===== config.mk =====
export PLATFORM = ihp-sg13g2
export DESIGN_NAME = regfile_writeback_queue_flat
export DESIGN_NICKNAME = d
export VERILOG_FILES = /design/src/rtl/regfile_writeback_queue_if.sv /design/src/rtl/regfile_writeback_queue.sv /design/src/flat_wrapper.sv
export SDC_FILE = /design/constraint.sdc
export NUM_CORES = 1
export LEC_CHECK = 0
export BUFFER_PORTS_ARGS = -buffer_cell sg13g2_buf_2
export CAP_MARGIN = 20
export CORE_ASPECT_RATIO = 1.25
export CORE_MARGIN = 20
export CORE_UTILIZATION = 51
export DETAILED_ROUTE_END_ITERATION = 12
export PLACE_DENSITY_LB_ADDON = 0.15
export SYNTH_ARGS = -nofsm -noshare
export SYNTH_HDL_FRONTEND = slang
export SYNTH_SLANG_ARGS = --single-unit

===== constraint.sdc =====
create_clock -name clk_i -period 1.7 [get_ports clk_i]
set_input_delay 0.51 -clock clk_i [delete_from_list [all_inputs] [get_ports clk_i]]
set_output_delay 0.51 -clock clk_i [all_outputs]
set_load 0.02 [all_outputs]

===== src/rtl/regfile_writeback_queue_if.sv =====
// Producer-side handshake bundle for regfile_writeback_queue: ALU and memory result channels.
interface regfile_writeback_queue_if #(
  parameter int XLEN = 64
);
  logic            alu_valid;
  logic            alu_ready;
  logic [4:0]      alu_rd;
  logic [XLEN-1:0] alu_data;
  logic            mem_valid;
  logic            mem_ready;
  logic [4:0]      mem_rd;
  logic [XLEN-1:0] mem_data;

  modport master (
    output alu_valid, alu_rd, alu_data, mem_valid, mem_rd, mem_data,
    input  alu_ready, mem_ready
  );

  modport slave (
    input  alu_valid, alu_rd, alu_data, mem_valid, mem_rd, mem_data,
    output alu_ready, mem_ready
  );
endinterface


===== src/rtl/regfile_writeback_queue.sv =====
// In-order write-back FIFO between the ALU/memory producers and the register file write port.
// Define WB_FORWARD_EN to build the forwarding lookup; otherwise the rs*_fwd outputs are tied to 0.
module regfile_writeback_queue #(
  parameter int DEPTH = 4,
  parameter int XLEN  = 64
) (
  input  logic                    clk_i,
  input  logic                    rst_i,
  regfile_writeback_queue_if.slave wb_if,
  input  logic                    stall_wb_i,
  output logic                    reg_write_o,
  output logic [4:0]              rd_addr_o,
  output logic [XLEN-1:0]         rd_data_o,
  input  logic [4:0]              rs1_addr_i,
  input  logic [4:0]              rs2_addr_i,
  output logic                    rs1_fwd_hit_o,
  output logic                    rs2_fwd_hit_o,
  output logic [XLEN-1:0]         rs1_fwd_data_o,
  output logic [XLEN-1:0]         rs2_fwd_data_o,
  output logic [$clog2(DEPTH):0]  count_o,
  output logic                    empty_o
);
  localparam int AW = $clog2(DEPTH);
  localparam int CW = AW + 1;
  localparam logic [CW-1:0] DEPTH_C = CW'(DEPTH);
  localparam logic [CW-1:0] ZERO_C  = {CW{1'b0}};

  logic [4:0]      rd_mem_q   [DEPTH];
  logic [XLEN-1:0] data_mem_q [DEPTH];
  logic [AW-1:0]   wr_ptr_q, wr_ptr_d;
  logic [AW-1:0]   rd_ptr_q, rd_ptr_d;
  logic [CW-1:0]   count_q, count_d;
  logic            reg_write_q, reg_write_d;
  logic [4:0]      rd_addr_q, rd_addr_d;
  logic [XLEN-1:0] rd_data_q, rd_data_d;

  logic [CW-1:0]   free_s;
  logic            mem_ready_s, alu_ready_s;
  logic            mem_enq_s, alu_enq_s, deq_s;
  logic [AW-1:0]   alu_slot_s;

  // Ready generation from current occupancy; a same-cycle drain does not free a slot.
  always_comb begin
    free_s = DEPTH_C - count_q;
    if (rst_i) begin
      mem_ready_s = 1'b0;
      alu_ready_s = 1'b0;
    end else begin
      mem_ready_s = (free_s >= CW'(1));
      alu_ready_s = (free_s >= CW'(2)) || ((free_s == CW'(1)) && !wb_if.mem_valid);
    end
  end

  assign wb_if.mem_ready = mem_ready_s;
  assign wb_if.alu_ready = alu_ready_s;

  // Next-state: enqueue (mem older than alu, x0 discarded), drain, output stage.
  always_comb begin
    mem_enq_s  = wb_if.mem_valid && mem_ready_s && (wb_if.mem_rd != 5'd0);
    alu_enq_s  = wb_if.alu_valid && alu_ready_s && (wb_if.alu_rd != 5'd0);
    deq_s      = (count_q != ZERO_C) && !stall_wb_i;
    alu_slot_s = wr_ptr_q + AW'(mem_enq_s);
    wr_ptr_d   = wr_ptr_q + AW'(mem_enq_s) + AW'(alu_enq_s);
    rd_ptr_d   = rd_ptr_q + AW'(deq_s);
    count_d    = count_q + CW'(mem_enq_s) + CW'(alu_enq_s) - CW'(deq_s);
    if (deq_s) begin
      reg_write_d = 1'b1;
      rd_addr_d   = rd_mem_q[rd_ptr_q];
      rd_data_d   = data_mem_q[rd_ptr_q];
    end else begin
      reg_write_d = 1'b0;
      rd_addr_d   = rd_addr_q;
      rd_data_d   = rd_data_q;
    end
  end

  // Control and output-stage registers.
  always_ff @(posedge clk_i) begin
    if (rst_i) begin
      wr_ptr_q    <= {AW{1'b0}};
      rd_ptr_q    <= {AW{1'b0}};
      count_q     <= ZERO_C;
      reg_write_q <= 1'b0;
      rd_addr_q   <= 5'd0;
      rd_data_q   <= {XLEN{1'b0}};
    end else begin
      wr_ptr_q    <= wr_ptr_d;
      rd_ptr_q    <= rd_ptr_d;
      count_q     <= count_d;
      reg_write_q <= reg_write_d;
      rd_addr_q   <= rd_addr_d;
      rd_data_q   <= rd_data_d;
    end
  end

  // Entry storage is never reset; occupancy alone decides which slots are live.
  always_ff @(posedge clk_i) begin
    if (mem_enq_s) begin
      rd_mem_q[wr_ptr_q]   <= wb_if.mem_rd;
      data_mem_q[wr_ptr_q] <= wb_if.mem_data;
    end
    if (alu_enq_s) begin
      rd_mem_q[alu_slot_s]   <= wb_if.alu_rd;
      data_mem_q[alu_slot_s] <= wb_if.alu_data;
    end
  end

  assign reg_write_o = reg_write_q;
  assign rd_addr_o   = rd_addr_q;
  assign rd_data_o   = rd_data_q;
  assign count_o     = count_q;
  assign empty_o     = (count_q == ZERO_C);

`ifdef WB_FORWARD_EN
  // Scan oldest to youngest so the youngest match wins; the output stage ranks below all entries.
  function automatic logic [XLEN:0] fwd_lookup(input logic [4:0] addr);
    logic [XLEN:0] res;
    logic [AW-1:0] idx;
    res = {(XLEN+1){1'b0}};
    if (addr != 5'd0) begin
      res = (reg_write_q && (rd_addr_q == addr)) ? {1'b1, rd_data_q} : res;
      for (int i = 0; i < DEPTH; i++) begin
        idx = rd_ptr_q + AW'(i);
        res = ((CW'(i) < count_q) && (rd_mem_q[idx] == addr)) ? {1'b1, data_mem_q[idx]} : res;
      end
    end else begin
      res = {(XLEN+1){1'b0}};
    end
    return res;
  endfunction

  logic [XLEN:0] rs1_fwd_s, rs2_fwd_s;

  // Forwarding lookup for both decode read ports.
  always_comb begin
    rs1_fwd_s = fwd_lookup(rs1_addr_i);
    rs2_fwd_s = fwd_lookup(rs2_addr_i);
  end

  assign rs1_fwd_hit_o  = rs1_fwd_s[XLEN];
  assign rs1_fwd_data_o = rs1_fwd_s[XLEN-1:0];
  assign rs2_fwd_hit_o  = rs2_fwd_s[XLEN];
  assign rs2_fwd_data_o = rs2_fwd_s[XLEN-1:0];
`else
  logic unused_fwd_s;
  assign unused_fwd_s   = ^{rs1_addr_i, rs2_addr_i};
  assign rs1_fwd_hit_o  = 1'b0;
  assign rs1_fwd_data_o = {XLEN{1'b0}};
  assign rs2_fwd_hit_o  = 1'b0;
  assign rs2_fwd_data_o = {XLEN{1'b0}};
`endif
endmodule


===== src/flat_wrapper.sv =====
// flat-port wrapper written by rule: the top's interface ports become plain ports
module regfile_writeback_queue_flat 
#(
  parameter int DEPTH = 4,
  parameter int XLEN  = 64
)
  (clk_i, rst_i, stall_wb_i, reg_write_o, rd_addr_o, rd_data_o, rs1_addr_i, rs2_addr_i, rs1_fwd_hit_o, rs2_fwd_hit_o, rs1_fwd_data_o, rs2_fwd_data_o, count_o, empty_o, wb_if_alu_valid, wb_if_alu_rd, wb_if_alu_data, wb_if_mem_valid, wb_if_mem_rd, wb_if_mem_data, wb_if_alu_ready, wb_if_mem_ready);
  regfile_writeback_queue_if #(.XLEN(XLEN)) wb_if_i ();
  input  logic clk_i;
  input  logic rst_i;
  input  logic stall_wb_i;
  output logic reg_write_o;
  output logic [4:0] rd_addr_o;
  output logic [XLEN-1:0] rd_data_o;
  input  logic [4:0] rs1_addr_i;
  input  logic [4:0] rs2_addr_i;
  output logic rs1_fwd_hit_o;
  output logic rs2_fwd_hit_o;
  output logic [XLEN-1:0] rs1_fwd_data_o;
  output logic [XLEN-1:0] rs2_fwd_data_o;
  output logic [$clog2(DEPTH):0] count_o;
  output logic empty_o;
  input wire logic [$bits(wb_if_i.alu_valid)-1:0] wb_if_alu_valid;
  input wire logic [$bits(wb_if_i.alu_rd)-1:0] wb_if_alu_rd;
  input wire logic [$bits(wb_if_i.alu_data)-1:0] wb_if_alu_data;
  input wire logic [$bits(wb_if_i.mem_valid)-1:0] wb_if_mem_valid;
  input wire logic [$bits(wb_if_i.mem_rd)-1:0] wb_if_mem_rd;
  input wire logic [$bits(wb_if_i.mem_data)-1:0] wb_if_mem_data;
  output wire logic [$bits(wb_if_i.alu_ready)-1:0] wb_if_alu_ready;
  output wire logic [$bits(wb_if_i.mem_ready)-1:0] wb_if_mem_ready;
  assign wb_if_i.alu_valid = wb_if_alu_valid;
  assign wb_if_i.alu_rd = wb_if_alu_rd;
  assign wb_if_i.alu_data = wb_if_alu_data;
  assign wb_if_i.mem_valid = wb_if_mem_valid;
  assign wb_if_i.mem_rd = wb_if_mem_rd;
  assign wb_if_i.mem_data = wb_if_mem_data;
  assign wb_if_alu_ready = wb_if_i.alu_ready;
  assign wb_if_mem_ready = wb_if_i.mem_ready;
  regfile_writeback_queue #(.DEPTH(DEPTH), .XLEN(XLEN)) u_core (.clk_i(clk_i), .rst_i(rst_i), .wb_if(wb_if_i), .stall_wb_i(stall_wb_i), .reg_write_o(reg_write_o), .rd_addr_o(rd_addr_o), .rd_data_o(rd_data_o), .rs1_addr_i(rs1_addr_i), .rs2_addr_i(rs2_addr_i), .rs1_fwd_hit_o(rs1_fwd_hit_o), .rs2_fwd_hit_o(rs2_fwd_hit_o), .rs1_fwd_data_o(rs1_fwd_data_o), .rs2_fwd_data_o(rs2_fwd_data_o), .count_o(count_o), .empty_o(empty_o));
endmodule

Word level (Yosys, flattened, before mapping):

Memory sizes are Yosys's and may differ from the RTL's. A register that Yosys moved wholly into a read port is not among the register bits.
Cells that the tools add are included.

* bits in registers: 8
* bits in latches: 0
* bits in writable memories: 276
* memory bits (read-only): 0
* output and inout bits: 206
* word-level logic and storage cells: 36
* memories: 2

* add/subtract/negate cells: 7
* multiply operators: 0
* div/mod/pow operators: 0
* magnitude comparators: 2
* equality and inequality tests: 1
* shift operators: 0
* muxes and demuxes: 7
* bitwise logic cells: 0
* reductions and logical operators: 13

Memory list
* u_core.data_mem_q: depth 4, width 64, rd ports 1, clocked after memory_dff 1, wr ports 2, line regfile_writeback_queue.sv:29 `logic [XLEN-1:0] data_mem_q [DEPTH];`
* u_core.rd_mem_q: depth 4, width 5, rd ports 1, clocked after memory_dff 1, wr ports 2, line regfile_writeback_queue.sv:28 `logic [4:0] rd_mem_q [DEPTH];`

Operator list (count)
* $reduce_bool A5 Y1: 2
* $mux W1: 7
* $add A2 B1 Y2: 3
* $add A3 B1 Y3: 2
* $logic_and A1 B1 Y1: 6
* $eq A3 B1 Y1 const B: 1
* $ge A3 B1 Y1 const B: 1
* $ge A3 B2 Y1 const B: 1
* $logic_not A3 Y1: 1
* $reduce_bool A3 Y1: 1
* $sub A3 B1 Y3: 1
* $sub A3 B3 Y3 const A: 1
* $logic_not A1 Y1: 2
* $logic_or A1 B1 Y1: 1

Logic depth before layout (Yosys ltp):

Gate-level depths: netlist of the first run.

* depth in word-level cells: 9
* depth in mapped cells: 12

Least setup slack after synthesis of the first run:

Ideal clock, no wire load.

* kind: input to register
* start: input port wb_if_mem_rd[0]
* end: memory u_core.data_mem_q[1][53]
* arrival: 1627 ps
* path slack: -48 ps
* stages on the path: 12
* cell sequence: buf_4 -> nor4_1 -> a221oi_1 -> buf_4 -> buf_4 -> nand2_1 -> o21ai_1 -> and2_1 -> buf_8 -> buf_8 -> buf_8 -> mux2_1

RTL lines
* start: declaration: line flat_wrapper.sv:27 `input wire logic [$bits(wb_if_i.mem_rd)-1:0] wb_if_mem_rd;`
* end: declaration: line regfile_writeback_queue.sv:29

==> impl_metrics.csv, run 1 <==
group,metric,value,unit
status,outcome,"finished clean",
place,placedInstanceArea,39800,sq um
final_layout,diodes,0,
global_routing,number_of_antenna_violations_at_the_first_check_in_global_routing,0,
route,drt_iter0_markers,785,
cts,cts_htree_levels,3,
critical_path,cp_slowest_cell,"and2_2",
sta,final_worst_path_period_share,97.7,%
route,drt-wirelength-per-cell,29.2,um
critical_path,critical-path-top-delay-family,"buffers and inverters",
route,routed-via-count,15100,
logic_synthesis,cell_variety_after_synth,32,
final_layout,fin_nets,2806,
power,peak_vdd_ir,16.4,mV
global_routing,grt_pass1_vias,15400,
route,overall_routed_net_length,77500,um
sta,worst-slew-pin-transition,0.338,ns
critical_path,worstPathCellList,"buf_2, nand2b_1, a221oi_1, buf_2, buf_1, nor2_1, o21ai_1, and2_2, buf_4, buf_2, mux2_1",
cts,clockBufferDepth,3,
route,routed_via_density,5.69,
critical_path,cp_max_fo,7,
cts,clk-insertion-delay-late,0.27,ns
cts,tritoncts_sinks,353,
sta,max-slew-margin-rel,86.5,%
cts,root_buffer,"buf_16",
logic_synthesis,synth_area,33000,sq um
route,drt_drc_violations_left,0,
final_layout,area_delta_synth_final,29.6,%
logic_synthesis,synth-seq-cells,353,
cts,cts_hold_buffers,0,
sta,unrepaired_setup_endpoints_after_global_routing,"yes",
cts,tritoncts_clock_tree,"done",
cts,clk_pin_slew,0.03,ns
sta,setup-violations-final,0,
power,p_leak,1610,nW
global_routing,grt_pass1_wl,115000,um
critical_path,critical-path-top-cell-by-count,"buf_2",
logic_synthesis,ys_warn_count,1,
die,dieWidth,267,um
global_routing,grt_util_all_layers,11.4,%
critical_path,worst_setup_path_startpoint,"rst_i",
logic_synthesis,cell_accounting_for_the_most_synthesized_area,"dfrbpq_1",
place,dp_hpwl,60400,um
critical_path,worst_ep_required_time,1.85,ns
critical_path,crit_path_end,"u_core.data_mem_q[1][13]$_DFFE_PP_",
place,placed_cells_incl_taps,2592,
critical_path,r2r_cells,10,
die,floorplan.die.height,324,um
sta,worst_clock_skew,0.00531,ns
logic_synthesis,synth_mux_area_share,11.8,%
place,port-buffer-count,218,
die,core,63500,sq um
critical_path,end_kind,"flip-flop",
die,fp-row-count,74,
critical_path,crit_cells,11,
critical_path,regToRegSetupSlack,0.10,ns
critical_path,arrival,1.81,ns
logic_synthesis,synth.yosys.seq_area_share,52.5,%
critical_path,critical_path.reg2reg.endpoint,"u_core.data_mem_q[1][13]$_DFFE_PP_",
die,n_tap_cell,0,
critical_path,critical_path.startpoint_type,"input pin",
run,maxCapViolCount,0,
sta,worst_hold_margin,0.286,ns
die,starting_density,51.9,%
logic_synthesis,synth_compound_gate_area_share,15.2,%
place,place.gp.congestion,0.626,
logic_synthesis,fraction_of_the_mapped_netlist_area_in_simple_logic_gates,7.60,%
logic_synthesis,main_combinational_cell_family_by_area_after_synthesis,"compound AO/OA/AOI/OAI gates",
critical_path,max_stage_delay,0.17,ns
sta,maxSlewViolCount,0,
critical_path,worstReg2RegStart,"u_core.count_o[0]$_SDFF_PP0_",
sta,timing_hold_violations_final,0,
critical_path,critical_path_buf_inv_count,5,
min_path,launch_point_of_the_worst_hold_path,"u_core.data_mem_q[3][15]$_DFFE_PP_",
cts,cts_inserted_buffers,54,
sta,fanout_violations,0,
sta,maxClockFrequency,0.602,GHz
final_layout,finalNonFillerCells,2656,
route,drt_first_pass_iters,5,
sta,tns,0,ns
logic_synthesis,yosys-top-cells-area,"dfrbpq_1 (52%), a22oi_1 (9.2%), mux4_1 (8.0%)",
logic_synthesis,post_synth.cell_area_avg,17.4,sq um
global_routing,grt_remaining_overflow,0,
min_path,timing.hold.worst.class,"reg2reg",
logic_synthesis,synth.top_cell.area_share,52.5,%
logic_synthesis,yosys_most_used_dff,"dfrbpq_1",
die,die_area,86700,sq um
critical_path,critical_path_class,"in2reg",
route,drtAntennaViolNets,0,
power,power_density,757,nW/um^2
logic_synthesis,post_synth_xor_area_fraction,0.264,%
sta,timing.final.crit_period,1.66,ns
final_layout,fraction_of_layout_instances_using_a_drive_strength_above_1,17.7,%
logic_synthesis,synthCells,1894,
global_routing,grt_start_max_net_pins,9,
final_layout,final_design_area_no_fill,42700,sq um
die,design.portCount,359,
[routing by layer]
metal   track usage [%]  wire, um  vias up
Metal1                -         -     7713
Metal2             28.7     40700     6977
Metal3             17.7     34000      407
Metal4            0.148      2720        7
Metal5                0        98        -
[worst reg2reg max path, stage delays in order (launching register included)]
cell and delay (ns):
dfrbpq_2 0.22, nor2_2 0.08, a221oi_1 0.16, buf_2 0.14
buf_1 0.09, nor2_1 0.04, o21ai_1 0.14, and2_2 0.17
buf_4 0.15, buf_2 0.12, mux2_1 0.17
[cells in the mapped netlist (all sizes together) (5+ instances only)]
cell and instances:
inv 281, nand3 5, dfrbpq 353, a22oi 278, mux2 70, o21ai 141
mux4 69, nor2 13, nand2 282, a21oi 76, and2 8, buf 285
[worst min path at each step]
stage / to / slack [ns] / cells past startpoint
after floorplan: u_core.data_mem_q[3][0]$_DFFE_PP_ / 0.27 / 2
final: u_core.data_mem_q[3][15]$_DFFE_PP_ / 0.29 / 2
after global placement: u_core.data_mem_q[3][18]$_DFFE_PP_ / 0.28 / 2
after CTS: u_core.data_mem_q[3][24]$_DFFE_PP_ / 0.29 / 2
after detailed placement: u_core.data_mem_q[3][18]$_DFFE_PP_ / 0.28 / 2
after global routing: u_core.data_mem_q[3][56]$_DFFE_PP_ / 0.30 / 2
[power breakdown]
group          total (mW)  switching [mW]  internal (mW)
clock                7.47            2.51           4.96
sequential           17.2            1.21           16.0
combinational        7.66            3.56           4.10
total                32.4            7.28           25.1
[per-stage QoR]
stage	worst slack, ns	utilization, %	power (mW)
after global placement	-0.288	62.7	24.6
after CTS	0.00636	66.9	32.3
after floorplan	0.0207	-	22.2
after detailed placement	-0.341	62.7	24.8
after global routing	-0.0292	67.3	33.6
final	0.0392	67.3	32.4
[area by class of cell]
| class | instances | area, sq um |
|---|---|---|
| clock buffer | 58 | 2630 |
| multi-input combinational | 973 | 11500 |
| timing repair buffer | 507 | 6210 |
| clock inverter | 1 | 5.44 |
| tie | 483 | 3510 |
| fill | 2992 | 20800 |
| inverter | 281 | 1530 |
| sequential | 353 | 17300 |
[cells in the final DEF (no fill, tap or decap), types with 68 or more instances in the layout]
| cell | n |
|---|---|
| tiehi | 353 |
| dfrbpq_1 | 350 |
| inv_1 | 282 |
| nand2_1 | 281 |
| a22oi_1 | 278 |
| buf_2 | 266 |
| o21ai_1 | 141 |
| tielo | 130 |
| buf_1 | 107 |
| buf_8 | 84 |
| a21oi_1 | 73 |
| mux2_1 | 70 |
| mux4_1 | 69 |
| buf_16 | 68 |
[flip-flops by register name (all words and copies together), names as in the netlist]
name                flops
u_core.reg_write_o      1
u_core.rd_data_o       64
u_core.data_mem_q     256
u_core.wr_ptr_q         2
u_core.count_o          3
u_core.rd_addr_o        5
u_core.rd_mem_q        20
u_core.rd_ptr_q         2
[logic make-up (layout without fill, tap and decap cells)]
family	count (synthesis)	after routing
compound gates	497	497
other cells	2	483
mux	139	139
simple gates	331	331
buf+inv	566	847
xor+xnor	6	6
flops	353	353
[timing repair]
item                                    4_1_cts  5_1_grt
pin swaps                                     1       10
resized for setup                             3       36
setup buffers                                 2        5
endpoints found under the setup margin       30      205
(Power assumes the default switching activity.)
==> inputs of run 2 (changes only) <==
CORE_UTILIZATION = 55   (was 51)
SLEW_MARGIN = 20   (was unset)
clock period = 1.6 ns   (was 1.7 ns; I/O delays follow)
==> run 2 against run 1 <==
Net effect:
- clock skew grew 0.0062 ns
- clock-buffer cell count unchanged
- first-iteration DRC count up 15%
- global-route usage up 0.52 points
- clock power decreased by 0.7%
- critical path depth did not move
- sequential share of layout area about the same
- critical path type unchanged
==> impl_metrics.csv, run 2 (synthesized netlist as in run 1, its figures left out) <==
group,metric,value,unit
power,p_leak,1320,nW
sta,maxClockFrequency,0.628,GHz
final_layout,diodes,0,
final_layout,most-common-layout-cells,"tiehi (353), dfrbpq_1 (350), inv_1 (282)",
global_routing,global_route.usage.metal2,30.7,%
status,outcome,"finished clean",
critical_path,arrival,1.80,ns
critical_path,critical_path_class,"in2reg",
cts,root_buffer,"buf_8",
final_layout,largest_register_ffs,256,
route,routed-via-count,15000,
die,die_area,81300,sq um
place,port-buffer-count,218,
die,fp-row-count,71,
global_routing,grt_pass1_wl,112000,um
critical_path,worst_setup_path_startpoint,"wb_if_mem_rd[3]",
final_layout,finalNonFillerCells,2665,
final_layout,util_after_layout,72.8,%
die,n_tap_cell,0,
cts,clockBufferDepth,3,
final_layout,final_common_cell,"tiehi",
min_path,timing.hold.worst.class,"reg2reg",
run,maxCapViolCount,0,
critical_path,worstReg2RegStart,"u_core.count_o[1]$_SDFF_PP0_",
global_routing,groute.layer.metal4.usage,0.148,%
place,dp_hpwl,59600,um
critical_path,crit_path_end,"u_core.data_mem_q[3][32]$_DFFE_PP_",
power,peak_vdd_ir,27.5,mV
die,floorplan.die.height,314,um
final_layout,nFillCells,2580,
route,drt-wirelength-per-cell,28.7,um
route,drt_first_pass_iters,4,
final_layout,fraction_of_layout_instances_using_a_drive_strength_above_1,17.4,%
global_routing,grt_start_max_net_pins,9,
sta,final_worst_path_period_share,99.6,%
power,clockPowerShare,21.9,%
die,core,58600,sq um
place,placed_cells_incl_taps,2586,
route,drtAntennaViolNets,0,
cts,clk-insertion-delay-late,0.33,ns
die,design.portCount,359,
final_layout,largest_register,"u_core.data_mem_q",
sta,unrepaired_setup_endpoints_after_global_routing,"yes",
cts,tritoncts_sinks,353,
final_layout,fin_nets,2815,
global_routing,grt_metal3_use,17.9,%
route,overall_routed_net_length,76500,um
global_routing,number_of_antenna_violations_at_the_first_check_in_global_routing,0,
global_routing,grt_most_used_layer,"Metal2",
power,power_density,795,nW/um^2
place,place.gp.congestion,0.537,
sta,setup-violations-final,0,
sta,timing_hold_violations_final,0,
die,starting_density,56.2,%
cts,tritoncts_clock_tree,"done",
cts,cts_inserted_buffers,54,
power,comb_power_share,24.3,%
cts,clk_pin_slew,0.03,ns
power,share_of_power_burned_in_registers,53.9,%
global_routing,grt_remaining_overflow,0,
sta,timing.final.crit_period,1.59,ns
sta,max-slew-margin-rel,84.9,%
sta,worst_clock_skew,0.0115,ns
route,detailroute.wirelength.metal4,2640,um
sta,worst-slew-pin-transition,0.378,ns
sta,maxSlewViolCount,0,
route,drt_iter0_markers,902,
route,metal3WireLength,32500,um
route,wl_metal2,41300,um
die,dieWidth,259,um
critical_path,cp_max_fo,8,
critical_path,end_kind,"flip-flop",
critical_path,r2r_cells,10,
critical_path,regToRegSetupSlack,0.08,ns
power,p_int,26.2,mW
sta,fanout_violations,0,
power,p_sw,7.71,mW
route,drt_drc_violations_left,0,
critical_path,worst_ep_required_time,1.81,ns
global_routing,grt_util_all_layers,11.9,%
final_layout,area_delta_synth_final,29.4,%
route,routed_via_density,5.64,
critical_path,critical_path.startpoint_type,"input pin",
power,switching_share,22.7,%
global_routing,grt_pass1_vias,15100,
critical_path,critical_path.reg2reg.endpoint,"u_core.count_o[2]$_SDFF_PP0_",
cts,cts_htree_levels,3,
[run 2: layer usage]
metal   vias to the layer above  part of all wire (%)
Metal4                        2                   3.4
Metal2                     6881                    54
Metal3                      396                    43
Metal1                     7744                     -
Metal5                        -                 0.010
[run 2: cell type report]
type / count / area [sq um] / share of cell area (%)
clock buffers: 58 / 2430 / 5.71
multi-input cells: 973 / 11500 / 27.0
tie cells: 483 / 3510 / 8.21
clock inverters: 1 / 5.44 / 0.0128
repair buffers: 516 / 6360 / 14.9
inverters: 281 / 1530 / 3.58
flip-flops and latches: 353 / 17300 / 40.5
[run 2: worst max-delay path, cell delays in order]
cell and delay (ns):
buf_16 0.06, nor4_2 0.22, a221oi_1 0.12, buf_2 0.13
xor2_1 0.12, buf_2 0.11, a21oi_1 0.13, buf_2 0.20
buf_8 0.12, nand2_1 0.07, nand2_1 0.05
[run 2: per-stage QoR]
stage / hold slack (ns) / setup TNS, ns / instance area, sq um / power (mW) / setup slack, ns
2_1_floorplan: 0.266 / -2.61 / 36800 / 23.6 / -0.0442
3_3_place_gp: 0.275 / -80.23 / 39600 / 26.1 / -0.383
3_5_place_dp: 0.278 / -88.22 / 39600 / 26.3 / -0.514
4_1_cts: 0.286 / 0 / 42100 / 33.8 / 0.00303
5_1_grt: 0.299 / -0.495 / 42700 / 35.2 / -0.0274
6_report: 0.287 / 0 / 42700 / 33.9 / 0.00714
[run 2: power by group through the flow]
stage	logic, mW	registers [mW]	clock network (mW)
after global routing	8.90	18.5	7.80
final	8.24	18.3	7.42
after detailed placement	7.96	18.4	0
after CTS	8.05	18.3	7.46
after floorplan	5.47	18.2	0
after global placement	7.82	18.2	0
[run 2: timing repair]
item / 4_1_cts / 5_1_grt
endpoints found under the setup margin: 35 / 228
hold buffers: 0 / 0
pin swaps: 3 / 27
resized for setup: 7 / 40
gates cloned: 0 / 0
setup buffers: 3 / 19
[run 2: how the worst min path moves through the flow]
stage                                            start                                 end  slack, ns  cells past startpoint
detailed placement  u_core.data_mem_q[3][36]$_DFFE_PP_  u_core.data_mem_q[3][36]$_DFFE_PP_       0.28                      2
floorplan            u_core.data_mem_q[3][0]$_DFFE_PP_   u_core.data_mem_q[3][0]$_DFFE_PP_       0.27                      2
global placement     u_core.data_mem_q[3][3]$_DFFE_PP_   u_core.data_mem_q[3][3]$_DFFE_PP_       0.27                      2
global route        u_core.data_mem_q[3][24]$_DFFE_PP_  u_core.data_mem_q[3][24]$_DFFE_PP_       0.30                      2
finish              u_core.data_mem_q[3][30]$_DFFE_PP_  u_core.data_mem_q[3][30]$_DFFE_PP_       0.29                      2
CTS                 u_core.data_mem_q[3][36]$_DFFE_PP_  u_core.data_mem_q[3][36]$_DFFE_PP_       0.29                      2
==> inputs of run 3 (changes only) <==
CORE_UTILIZATION = 36   (was 55)
MAX_ROUTING_LAYER = Metal4   (was unset)
==> run 3 against run 2 <==
Net effect:
- via count fell by 1.5%
- maximum frequency increased by 1.5%
- design area rose by 0.74%
- clock-buffer cell count unchanged
- combinational power is 2% higher
- non-clock buffer count shrank 12
- final cell count fell by 0.45%
- die area increased by 45%
- critical path type unchanged
- critical endpoint is now u_core.data_mem_q[1][61]$_DFFE_PP_
- largest cell class unchanged
- largest power group unchanged
==> impl_metrics.csv, run 3 (synthesized netlist as in run 1, its figures left out) <==
group,metric,value,unit
global_routing,grt_most_used_layer,"Metal2",
cts,tritoncts_sinks,353,
cts,clk_pin_slew,0.02,ns
sta,maxClockFrequency,0.637,GHz
route,drt_drc_violations_left,0,
final_layout,fraction_of_layout_instances_using_a_drive_strength_above_1,18.0,%
die,die_area,118000,sq um
sta,worst-slew-pin-transition,0.368,ns
sta,setup-violations-final,0,
place,placedInstanceArea,39600,sq um
die,starting_density,36.7,%
die,floorplan.die.height,378,um
final_layout,util_after_layout,47.8,%
critical_path,critical_path_buf_inv_count,6,
place,pre_cts_ws,-0.485,ns
place,port-buffer-count,218,
sta,tns,0,ns
die,n_tap_cell,0,
cts,clk-insertion-delay-late,0.29,ns
place,place.gp.congestion,0.793,
final_layout,final_design_area_no_fill,43000,sq um
sta,max-slew-margin-rel,85.3,%
critical_path,worst_ep_required_time,1.76,ns
global_routing,grt_start_max_net_pins,9,
cts,cts_htree_levels,3,
global_routing,global_route.usage.metal2,21.2,%
final_layout,largest_register,"u_core.data_mem_q",
cts,cts_inserted_buffers,54,
critical_path,arrival,1.73,ns
sta,unrepaired_setup_endpoints_after_global_routing,"yes",
final_layout,diodes,0,
critical_path,cp_slowest_cell,"a221oi_1",
critical_path,end_kind,"flip-flop",
sta,timing_hold_violations_final,0,
final_layout,largest_register_ffs,256,
route,drt_iter0_markers,767,
min_path,timing.hold.worst.class,"reg2reg",
power,peak_vdd_ir,11.3,mV
global_routing,grt_metal3_use,15.7,%
global_routing,grt_pass1_vias,15800,
critical_path,cp_max_fo,6,
critical_path,worstPathCellList,"buf_2, nor2b_1, a221oi_1, buf_2, buf_4, and2_1, nand3_1, buf_4, buf_16, buf_16, a22oi_1, mux2_1",
sta,worst_hold_margin,0.284,ns
route,routed_via_density,5.58,
global_routing,grt_pass1_wl,123000,um
die,fp-row-count,88,
final_layout,fin_nets,2803,
global_routing,grt_util_all_layers,12.6,%
cts,clockBufferDepth,3,
global_routing,number_of_antenna_violations_at_the_first_check_in_global_routing,0,
die,dieWidth,311,um
route,drt_first_pass_iters,4,
final_layout,most-common-layout-cells,"tiehi (353), dfrbpq_1 (350), inv_1 (281), nand2_1 (281), a22oi_1 (278)",
status,outcome,"finished clean",
cts,tritoncts_clock_tree,"done",
critical_path,critical_path_class,"in2reg",
die,core,89900,sq um
power,power_density,806,nW/um^2
sta,maxSlewViolCount,0,
sta,fanout_violations,0,
sta,final_worst_path_period_share,98.1,%
sta,timing.final.crit_period,1.57,ns
route,drt-wirelength-per-cell,31.5,um
final_layout,final_common_cell,"tiehi",
power,p_leak,3210,nW
cts,cts_hold_buffers,0,
final_layout,area_delta_synth_final,30.4,%
run,maxCapViolCount,0,
cts,root_buffer,"buf_16",
route,drtAntennaViolNets,0,
route,routed-via-count,14800,
critical_path,critical_path.startpoint_type,"input pin",
sta,worst_clock_skew,0.00749,ns
route,overall_routed_net_length,83500,um
global_routing,groute.layer.metal4.usage,0.196,%
place,dp_hpwl,65900,um
critical_path,critical-path-top-delay-family,"buffers and inverters",
sta,timing.final.ws_setup,0.0307,ns
critical_path,max_stage_delay,0.14,ns
die,design.portCount,359,
global_routing,grt_remaining_overflow,0,
critical_path,regToRegSetupSlack,0.09,ns
==> run 3: worst register-to-register path: stages (launching register included) <==
cell and delay, ns:
dfrbpq_2 0.18, and2_1 0.09, a221oi_1 0.13, buf_2 0.12, buf_4 0.10, and2_1 0.11, nand3_1 0.12, buf_4 0.13
buf_16 0.09, buf_16 0.08, a22oi_1 0.10, mux2_1 0.12
==> run 3: what timing repair did <==
action,CTS,global route
gates cloned,0,0
resized for setup,12,61
setup buffers,3,12
hold endpoints to repair,0,0
setup endpoints to repair,204,276
pin swaps,4,49
==> run 3: path summary, 6_finish.rpt <==
kind / from / endpoint / cells past startpoint
worst max-delay path: wb_if_mem_valid / u_core.data_mem_q[1][61]$_DFFE_PP_ / 12
worst min-delay path: u_core.data_mem_q[3][50]$_DFFE_PP_ / u_core.data_mem_q[3][50]$_DFFE_PP_ / 2
worst max register to register: u_core.count_o[1]$_SDFF_PP0_ / u_core.data_mem_q[1][61]$_DFFE_PP_ / 11
worst min register to register: u_core.data_mem_q[3][50]$_DFFE_PP_ / u_core.data_mem_q[3][50]$_DFFE_PP_ / 2
==> run 3: cell type report <==
cell class,count,area [sq um]
clock buffers,58,2630
fillers,5249,46900
multi-input cells,973,11600
inverters,281,1530
clock inverters,1,5.44
repair buffers,504,6450
flip-flops and latches,353,17300
tie cells,483,3510
==> run 3: metrics by stage <==
step / power, mW / cells
after CTS: 34.7 / 2643
after floorplan: 23.6 / 2375
after global placement: 26.4 / 2580
final: 34.7 / 2653
after global routing: 36.2 / 2653
after detailed placement: 26.6 / 2581
==> run 3: where the power goes <==
group	internal, mW	total [mW]	switching [mW]
Clock	5.27	7.99	2.72
Combinational	4.49	8.41	3.92
Sequential	17.0	18.3	1.25
Total	26.8	34.7	7.89
==> run 3: routing by layer <==
metal   vias to the layer above  routed length [um]  share of wire [%]
Metal5                        -                   0                  0
Metal4                        0                1740                2.1
Metal3                      285               40100                 48
Metal2                     6784               41700                 50
Metal1                     7722                   -                  -
